--- src/rtl/striping_sched.sv ---
// rtl/striping_sched.sv - round-robin lane scheduler with periodic SKP insertion
module striping_sched #(
  parameter int                DATA_W       = 32,
  parameter int                SKP_INTERVAL = 16,
  parameter logic [DATA_W-1:0] SKP_SYM      = DATA_W'(32'h1C1C_1C1C)
) (
  input  logic                clk_2f,
  input  logic                reset,
  input  logic [1:0]          cfg_width,
  input  logic [DATA_W-1:0]   in_data,
  input  logic                in_valid,
  output logic                in_ready,
  output logic [4*DATA_W-1:0] lane_data,
  output logic [3:0]          lane_valid,
  output logic                lane_skp,
  output logic [1:0]          stripe_ptr,
  output logic                link_active
);

  localparam logic [1:0] ST_IDLE = 2'd0;
  localparam logic [1:0] ST_RUN  = 2'd1;
  localparam logic [1:0] ST_SKP  = 2'd2;

  // A zero interval still needs a one-bit counter so the logic stays well formed.
  localparam int             CNT_W   = (SKP_INTERVAL == 0) ? 1 : $clog2(SKP_INTERVAL + 1);
  localparam logic [CNT_W-1:0] SKP_MAX = CNT_W'(SKP_INTERVAL);

  logic [1:0]       state, state_nx;
  logic [1:0]       act_w;
  logic [1:0]       width_eff;
  logic [1:0]       ptr_q, ptr_nx, ptr_adv;
  logic [CNT_W-1:0] cnt_q, cnt_nx, cnt_inc;
  logic [3:0]       lane_mask;
  logic             accept;
  logic             skp_due;

  assign in_ready    = reset && (state != ST_SKP);
  assign accept      = in_valid && in_ready;
  assign link_active = (state != ST_IDLE);
  assign stripe_ptr  = ptr_q;

  // While idle the incoming configuration is already the one the first word uses.
  assign width_eff = (state == ST_IDLE) ? cfg_width : act_w;
  assign cnt_inc   = (cnt_q == SKP_MAX) ? cnt_q : cnt_q + CNT_W'(1);
  assign skp_due   = (SKP_INTERVAL != 0) && (cnt_inc == SKP_MAX) && (ptr_adv == 2'd0);

  // Active lane mask and stripe pointer advance for the effective width.
  always_comb begin
    lane_mask = 4'b1111;
    ptr_adv   = ptr_q + 2'd1;
    case (width_eff)
      2'b00: begin
        lane_mask = 4'b0001;
        ptr_adv   = 2'd0;
      end
      2'b01: begin
        lane_mask = 4'b0011;
        ptr_adv   = {1'b0, ~ptr_q[0]};
      end
      default: ;
    endcase
  end

  // Next-state logic for the FSM, stripe pointer and interval counter.
  always_comb begin
    state_nx = state;
    ptr_nx   = ptr_q;
    cnt_nx   = cnt_q;
    case (state)
      ST_IDLE: begin
        if (accept) begin
          state_nx = ST_RUN;
          ptr_nx   = ptr_adv;
          cnt_nx   = cnt_inc;
        end
      end
      ST_RUN: begin
        if (accept) begin
          ptr_nx = ptr_adv;
          cnt_nx = cnt_inc;
          if (skp_due) state_nx = ST_SKP;
        end else if (ptr_q == 2'd0) begin
          state_nx = ST_IDLE;
        end
      end
      ST_SKP: begin
        state_nx = ST_RUN;
        cnt_nx   = '0;
      end
      default: state_nx = ST_IDLE;
    endcase
  end

  // Control state registers; the width is sampled only while idle.
  always_ff @(posedge clk_2f or negedge reset) begin
    if (!reset) begin
      state <= ST_IDLE;
      ptr_q <= 2'd0;
      cnt_q <= '0;
      act_w <= 2'b00;
    end else begin
      state <= state_nx;
      ptr_q <= ptr_nx;
      cnt_q <= cnt_nx;
      if (state == ST_IDLE) act_w <= cfg_width;
    end
  end

  // Lane output registers: strobes are single-cycle, data holds between writes.
  always_ff @(posedge clk_2f or negedge reset) begin
    if (!reset) begin
      lane_data  <= '0;
      lane_valid <= 4'b0000;
      lane_skp   <= 1'b0;
    end else begin
      lane_valid <= 4'b0000;
      lane_skp   <= 1'b0;
      if (state == ST_SKP) begin
        for (int n = 0; n < 4; n++) begin
          if (lane_mask[n]) lane_data[n*DATA_W +: DATA_W] <= SKP_SYM;
        end
        lane_valid <= lane_mask;
        lane_skp   <= 1'b1;
      end else if (accept) begin
        lane_data[ptr_q*DATA_W +: DATA_W] <= in_data;
        lane_valid                        <= 4'b0001 << ptr_q;
      end
    end
  end

endmodule
--- config.mk ---
export PLATFORM = ihp-sg13g2
export DESIGN_NAME = striping_sched
export DESIGN_NICKNAME = d
export VERILOG_FILES = /design/src/rtl/striping_sched.sv
export SDC_FILE = /design/constraint.sdc
export NUM_CORES = 1
export LEC_CHECK = 0
export ABC_AREA = 1
export CAP_MARGIN = 20
export CORE_MARGIN = 25
export CORE_UTILIZATION = 60
export CTS_CLUSTER_SIZE = 8
export DETAILED_ROUTE_END_ITERATION = 6
export DONT_BUFFER_PORTS = 1
export PLACE_DENSITY = 0.8
export SLEW_MARGIN = 20
export SYNTH_ARGS = -nofsm -noshare
export SYNTH_HDL_FRONTEND = slang
export SYNTH_SLANG_ARGS = --single-unit
--- constraint.sdc ---
create_clock -name clk_2f -period 1.4 [get_ports clk_2f]
set_clock_uncertainty 0.05 [all_clocks]
set_input_delay 0.28 -clock clk_2f [delete_from_list [all_inputs] [get_ports clk_2f]]
set_output_delay 0.28 -clock clk_2f [all_outputs]
set_load 0.03 [all_outputs]
==> flow_metrics.env, run 1 <==
export IMPL_status="finished with violations"
export IMPL_violations="hold timing, fanout limit"
export IMPL_tns_ns=0
export IMPL_crit_fanout=8
export IMPL_clkPwrFrac=0.186
export IMPL_end_kind="flip-flop"
export IMPL_holdWs_ns=-0.0699
export IMPL_clk_transition_reported_paths_ns=0.04
export IMPL_clock_latency_ns=0.43
export IMPL_finalCritPeriodShare=0.959
export IMPL_synth_warnings=1
export IMPL_antenna_found_initial=0
export IMPL_postSynthAreaPerCell_um2=17.2
export IMPL_rsz0062_at_grt="true"
export IMPL_stdcell_count=842
export IMPL_area_growth_pct=17.7
export IMPL_critPathLaunchType="flip-flop"
export IMPL_die_area_um2=35700
export IMPL_grtUsageTotal=0.0967
export IMPL_h_tree_depth=5
export IMPL_cp_slowest_stage_delay_ns=0.22
export IMPL_total_power_uw=15600
export IMPL_io_buffers=0
export IMPL_slew_headroom=0.815
export IMPL_tapCellCount=0
export IMPL_grt_max_degree=113
export IMPL_power_density_nw_per_um2=1150
export IMPL_p_int_uw=10700
export IMPL_drc=0
export IMPL_ys_ff_latch=144
export IMPL_cts_root_buf="buf_4"
export IMPL_synth_cell_types=22
export IMPL_fillers=774
export IMPL_gr_total_overflow=0
export IMPL_finalMaxSlewViolations=0
export IMPL_syn_nets=710
export IMPL_dp_hpwl_um=19100
export IMPL_syn_area_um2=11600
export IMPL_post_route_min_period_ns=1.34
export IMPL_grt_pass1_vias=5118
export IMPL_max_freq_mhz=745
export IMPL_cp_data_arrival_time_ns=1.60
export IMPL_die_x_um=189
export IMPL_vias=5435
export IMPL_cts_sinks=144
export IMPL_cp_top_family="simple AND/OR/NAND/NOR gates"
export IMPL_swShare=0.318
export IMPL_n_antenna_cell=0
export IMPL_drive_gt1_frac=0.129
export IMPL_worst_path_buf_inv=2
export IMPL_setup_viol=0
export IMPL_cts_max_path_buffers=3
export IMPL_maxCapViolCount=0
export IMPL_critPathRequiredTime_ns=1.66
export IMPL_max_slew_worst_pin_slew_ns=0.463
export IMPL_yosysSeqAreaShare=0.609
export IMPL_dr_pass1_iters=5
export IMPL_worstSetupPathType="reg2reg"
export IMPL_p_leak_uw=0.429
export IMPL_placedCellCount=710
export IMPL_cts_buffers=49
export IMPL_hold_viol_final=81
export IMPL_wl_per_cell_um=31.7
export IMPL_drv_fanout=3
export IMPL_pre_cts_ws_ns=-0.0927
export IMPL_place_gp_congestion=0.563
export IMPL_drt_iter0_drc=331
export IMPL_path_cells="nand2_2 > nand3_1 > o21ai_1 > buf_4 > buf_2 > nand4_1 > o21ai_1"
export IMPL_grt_pass1_wl_um=38900
export IMPL_fp_dieH_um=189
export IMPL_synth_cells=673
export IMPL_start_util=0.616
export IMPL_rows=36
export IMPL_combPwrFrac=0.158
export IMPL_cts_tree="built"
export IMPL_drt_wl_total_um=26700
export IMPL_worst_path_most_repeated_cell="o21ai_1"
export IMPL_drt_vias_per_instance=6.45
export IMPL_hp_class="in2async"
export IMPL_core_area_um2=18800
export IMPL_ioPinCount=174
export IMPL_layout_setup_ws_ns=0.0580
export IMPL_netSwitchingPower_uw=4960
export IMPL_ant_nets=0
export IMPL_ir_drop_v=0.0121
export IMPL_seqPwrFrac=0.655
export IMPL_nNetsFinal=865
export IMPL_slowest_stage="dfrbpq_2"
[synthesized netlist by cell type]
cell / number / area (µm²)
dfrbpq_1: 144 / 7050
nand3_1: 55 / 499
buf_1: 14 / 102
nor2_1: 48 / 348
nor2_2: 2 / 21.8
nor2b_1: 2 / 18.1
o21ai_1: 113 / 1030
xnor2_1: 3 / 43.5
nand2_2: 5 / 54.4
xor2_1: 1 / 14.5
nand4_1: 44 / 479
buf_8: 15 / 354
nand2_1: 42 / 305
inv_2: 4 / 29.0
nor3_1: 1 / 9.07
inv_4: 2 / 21.8
inv_1: 128 / 697
buf_2: 8 / 72.6
buf_4: 11 / 160
a22oi_1: 1 / 10.8
a21oi_1: 28 / 254
nand2b_1: 2 / 18.1
[cell families after synthesis]
kind of cell,Yosys count,share of synthesized area
compound gates,142,0.111
xor+xnor,4,0.00501
simple gates,201,0.151
flops,144,0.609
buf+inv,182,0.124
[final timing paths]
kind	end	slack, ns	start	cells past startpoint
setup / recovery	lane_data[81]	0.06	state[1]	7
hold / removal	lane_data[80]	-0.07	reset	0
setup reg to reg	lane_data[81]	0.06	state[1]	7
hold reg to reg	cnt_q[2]	0.27	cnt_q[2]	2
max in group asynchronous	lane_data[115]	0.13	reset	5
min in group clk_2f	stripe_ptr[0]	0.15	cfg_width[1]	6
[area by class of cell]
class                      count  area [µm²]  share of cell area
clock buffer                  49         856              0.0628
multi-input combinational    347        3120               0.228
clock inverter                16        87.1             0.00638
sequential                   144        7060               0.517
timing repair buffer         152        1770               0.130
inverter                     134         755              0.0553
[metrics by stage]
stage / util / cell area, µm²
floorplan: - / 11600
global placement: 0.621 / 11700
detailed placement: 0.621 / 11700
CTS: 0.707 / 13300
global route: 0.725 / 13600
finish: 0.725 / 13600
[layout by cell type, fill, tap and decap left out]
cell,count
nor2b_1,1
buf_2,22
nand4_1,44
dfrbpq_1,142
a21oi_1,28
inv_2,2
nand3_1,55
nand2b_1,2
dfrbpq_2,2
nand2_1,41
nor3_1,1
xor2_1,1
xnor2_1,3
buf_16,1
nand2_2,6
o21ai_1,113
buf_1,73
nor2_1,46
a22oi_1,1
inv_1,144
nor2_2,4
buf_4,38
inv_4,4
dlygate4sd3_1,38
buf_8,29
nor2b_2,1
[sequential cells by signal, indices dropped and copies added, names as in the netlist]
signal and flops:
lane_skp 1, state 2, lane_data 128, act_w 2, cnt_q 5, lane_valid 4, stripe_ptr 2
[power groups by stage]
stage                     combinational [µW]  clock (µW)  sequential [µW]
final                                   2470        2910            10200
after global routing                    2770        3150            10400
after CTS                               2300        2920            10300
after detailed placement                2190           0            10400
after global placement                  2030           0            10300
after floorplan                         1680           0             9870
[layer usage]
metal	track usage	wire length [µm]
Metal4	0.00173	1360
Metal5	0	0
Metal2	0.245	13400
Metal3	0.150	11900
[what timing repair did]
item / in CTS / in global routing
pin swaps: 1 / 7
endpoints found under the setup margin: 16 / 63
resized for setup: 8 / 36
setup buffers: 6 / 19
hold endpoints to repair: 112 / 10
hold buffers: 36 / 2
(Power assumes the default switching activity.)
==> run 2: changes to the inputs <==
CORE_MARGIN = unset   (was 25)
==> flow_metrics.env, run 2 (synthesis gave the netlist of run 1 again) <==
export IMPL_hp_class="in2async"
export IMPL_final_cell_mix="144 x inv_1, 142 x dfrbpq_1, 113 x o21ai_1"
export IMPL_worstSetupPathType="reg2reg"
export IMPL_critPathLaunchType="flip-flop"
export IMPL_hold_viol_final=28
export IMPL_p_leak_uw=0.422
export IMPL_grtUsageTotal=0.108
export IMPL_cts_root_buf="buf_8"
export IMPL_placedCellCount=709
export IMPL_critPathRequiredTime_ns=1.59
export IMPL_layout_setup_ws_ns=-0.0153
export IMPL_grt_max_degree=146
export IMPL_cts_sinks=144
export IMPL_holdWs_ns=-0.0138
export IMPL_crit_fanout=7
export IMPL_place_area_um2=11600
export IMPL_nNetsFinal=850
export IMPL_ioPinCount=174
export IMPL_stdcell_count=827
export IMPL_routed_top_layer="Metal4"
export IMPL_h_tree_depth=5
export IMPL_tapCellCount=0
export IMPL_core_area_um2=18900
export IMPL_slew_headroom=0.884
export IMPL_drt_vias_per_instance=6.36
export IMPL_rows=36
export IMPL_finalMaxSlewViolations=0
export IMPL_wl_per_cell_um=30.5
export IMPL_violations="hold timing, fanout limit, setup timing"
export IMPL_vias=5263
export IMPL_ir_drop_v=0.0297
export IMPL_max_slew_worst_pin_slew_ns=0.291
export IMPL_cp_data_arrival_time_ns=1.61
export IMPL_place_gp_congestion=0.558
export IMPL_cts_max_path_buffers=3
export IMPL_die_area_um2=30300
export IMPL_finalCritPeriodShare=1.01
export IMPL_area_growth_pct=22.9
export IMPL_drt_wl_total_um=25300
export IMPL_dr_pass1_iters=5
export IMPL_n_antenna_cell=0
export IMPL_wl_metal3_um=10900
export IMPL_clock_latency_ns=0.37
export IMPL_io_buffers=0
export IMPL_largest_register="lane_data"
export IMPL_rsz0062_at_grt="true"
export IMPL_reg_top3="lane_data: 128 flops, cnt_q: 5 flops, lane_valid: 4 flops"
export IMPL_setup_viol=1
export IMPL_cts_buffers=49
export IMPL_drv_fanout=1
export IMPL_gr_total_overflow=0
export IMPL_grt_pass1_vias=5081
export IMPL_mostFrequentLayoutCell="inv_1"
export IMPL_end_kind="flip-flop"
export IMPL_cts_tree="built"
export IMPL_status="finished with violations"
export IMPL_largest_reg_flops=128
export IMPL_dp_hpwl_um=17400
export IMPL_drive_gt1_frac=0.150
export IMPL_clk_transition_reported_paths_ns=0.03
export IMPL_final_util=0.755
export IMPL_power_density_nw_per_um2=1240
export IMPL_fin_area_um2=14300
export IMPL_antenna_found_initial=0
export IMPL_drc=0
export IMPL_drt_iter0_drc=297
export IMPL_ant_nets=0
export IMPL_start_util=0.614
export IMPL_max_freq_mhz=707
export IMPL_die_x_um=174
export IMPL_post_route_min_period_ns=1.42
export IMPL_drt_metal2_wl_um=12800
export IMPL_maxCapViolCount=0
export IMPL_wl_metal4_um=1540
export IMPL_grt_pass1_wl_um=37300
export IMPL_fp_dieH_um=174
run 2: cell count changes in the layout (fill, tap and decap cells not counted), moves of 12 or more:
| cell | before | now |
|---|---|---|
| buf_1 | 73 | 61 |
| buf_16 | 1 | 18 |
| buf_4 | 38 | 8 |
| buf_8 | 29 | 54 |
| dlygate4sd3_1 | 38 | 23 |
run 2: critical path, cell delays in order (launching register included):
cell,delay (ns)
dfrbpq_2,0.19
inv_4,0.03
nand2_2,0.06
buf_8,0.09
nand3_1,0.11
buf_1,0.11
o21ai_1,0.14
buf_4,0.17
buf_2,0.10
buf_8,0.08
nand3_1,0.10
o21ai_1,0.06
run 2: final timing paths:
kind                                   from              to  slack (ns)  cells after the start
worst max-delay path               state[0]  lane_data[102]       -0.02                     11
worst min register to register     cnt_q[2]        cnt_q[2]        0.26                      2
min in group clk_2f             in_data[14]   lane_data[46]        0.01                      2
worst max register to register     state[0]  lane_data[102]       -0.02                     11
worst min-delay path                  reset   lane_data[18]       -0.01                      0
max in group asynchronous             reset   lane_data[19]        0.91                      1
run 2: layout make-up:
| class | instances | area, µm² |
|---|---|---|
| Multi-Input combinational cell | 347 | 3130 |
| Inverter | 134 | 755 |
| Clock inverter | 16 | 87.1 |
| Timing Repair Buffer | 137 | 1720 |
| Fill cell | 719 | 4630 |
| Clock buffer | 49 | 1500 |
| Sequential cell | 144 | 7060 |
run 2: metal layers:
metal   global-route usage  up-vias
Metal1                   -     2597
Metal4             0.00552        0
Metal5                   0        -
Metal2               0.275     2437
Metal3               0.166      229
run 2: per-stage QoR:
| stage | TNS, ns | total power, µW | setup WS [ns] |
|---|---|---|---|
| detailed placement | -0.724 | 12400 | -0.0734 |
| floorplan | 0 | 11500 | 0.222 |
| global route | -4.12 | 18400 | -0.129 |
| finish | -0.0153 | 17700 | -0.0153 |
| global placement | 0 | 12300 | 0.0408 |
| CTS | 0 | 17400 | 0.00739 |
run 2: what timing repair did:
| action | CTS | global route |
|---|---|---|
| setup buffers | 5 | 28 |
| pin swaps | 4 | 8 |
| hold buffers | 22 | 1 |
| gates resized for setup | 10 | 62 |
| hold endpoints to repair | 55 | 1 |
| endpoints found under the setup margin | 12 | 101 |
| cloned | 0 | 0 |
run 2: power breakdown:
part / total (µW) / internal (µW) / switching, µW
sequential: 10200 / 7940 / 2290
combinational: 2550 / 1090 / 1460
clock: 4900 / 3420 / 1480
total: 17700 / 12500 / 5230
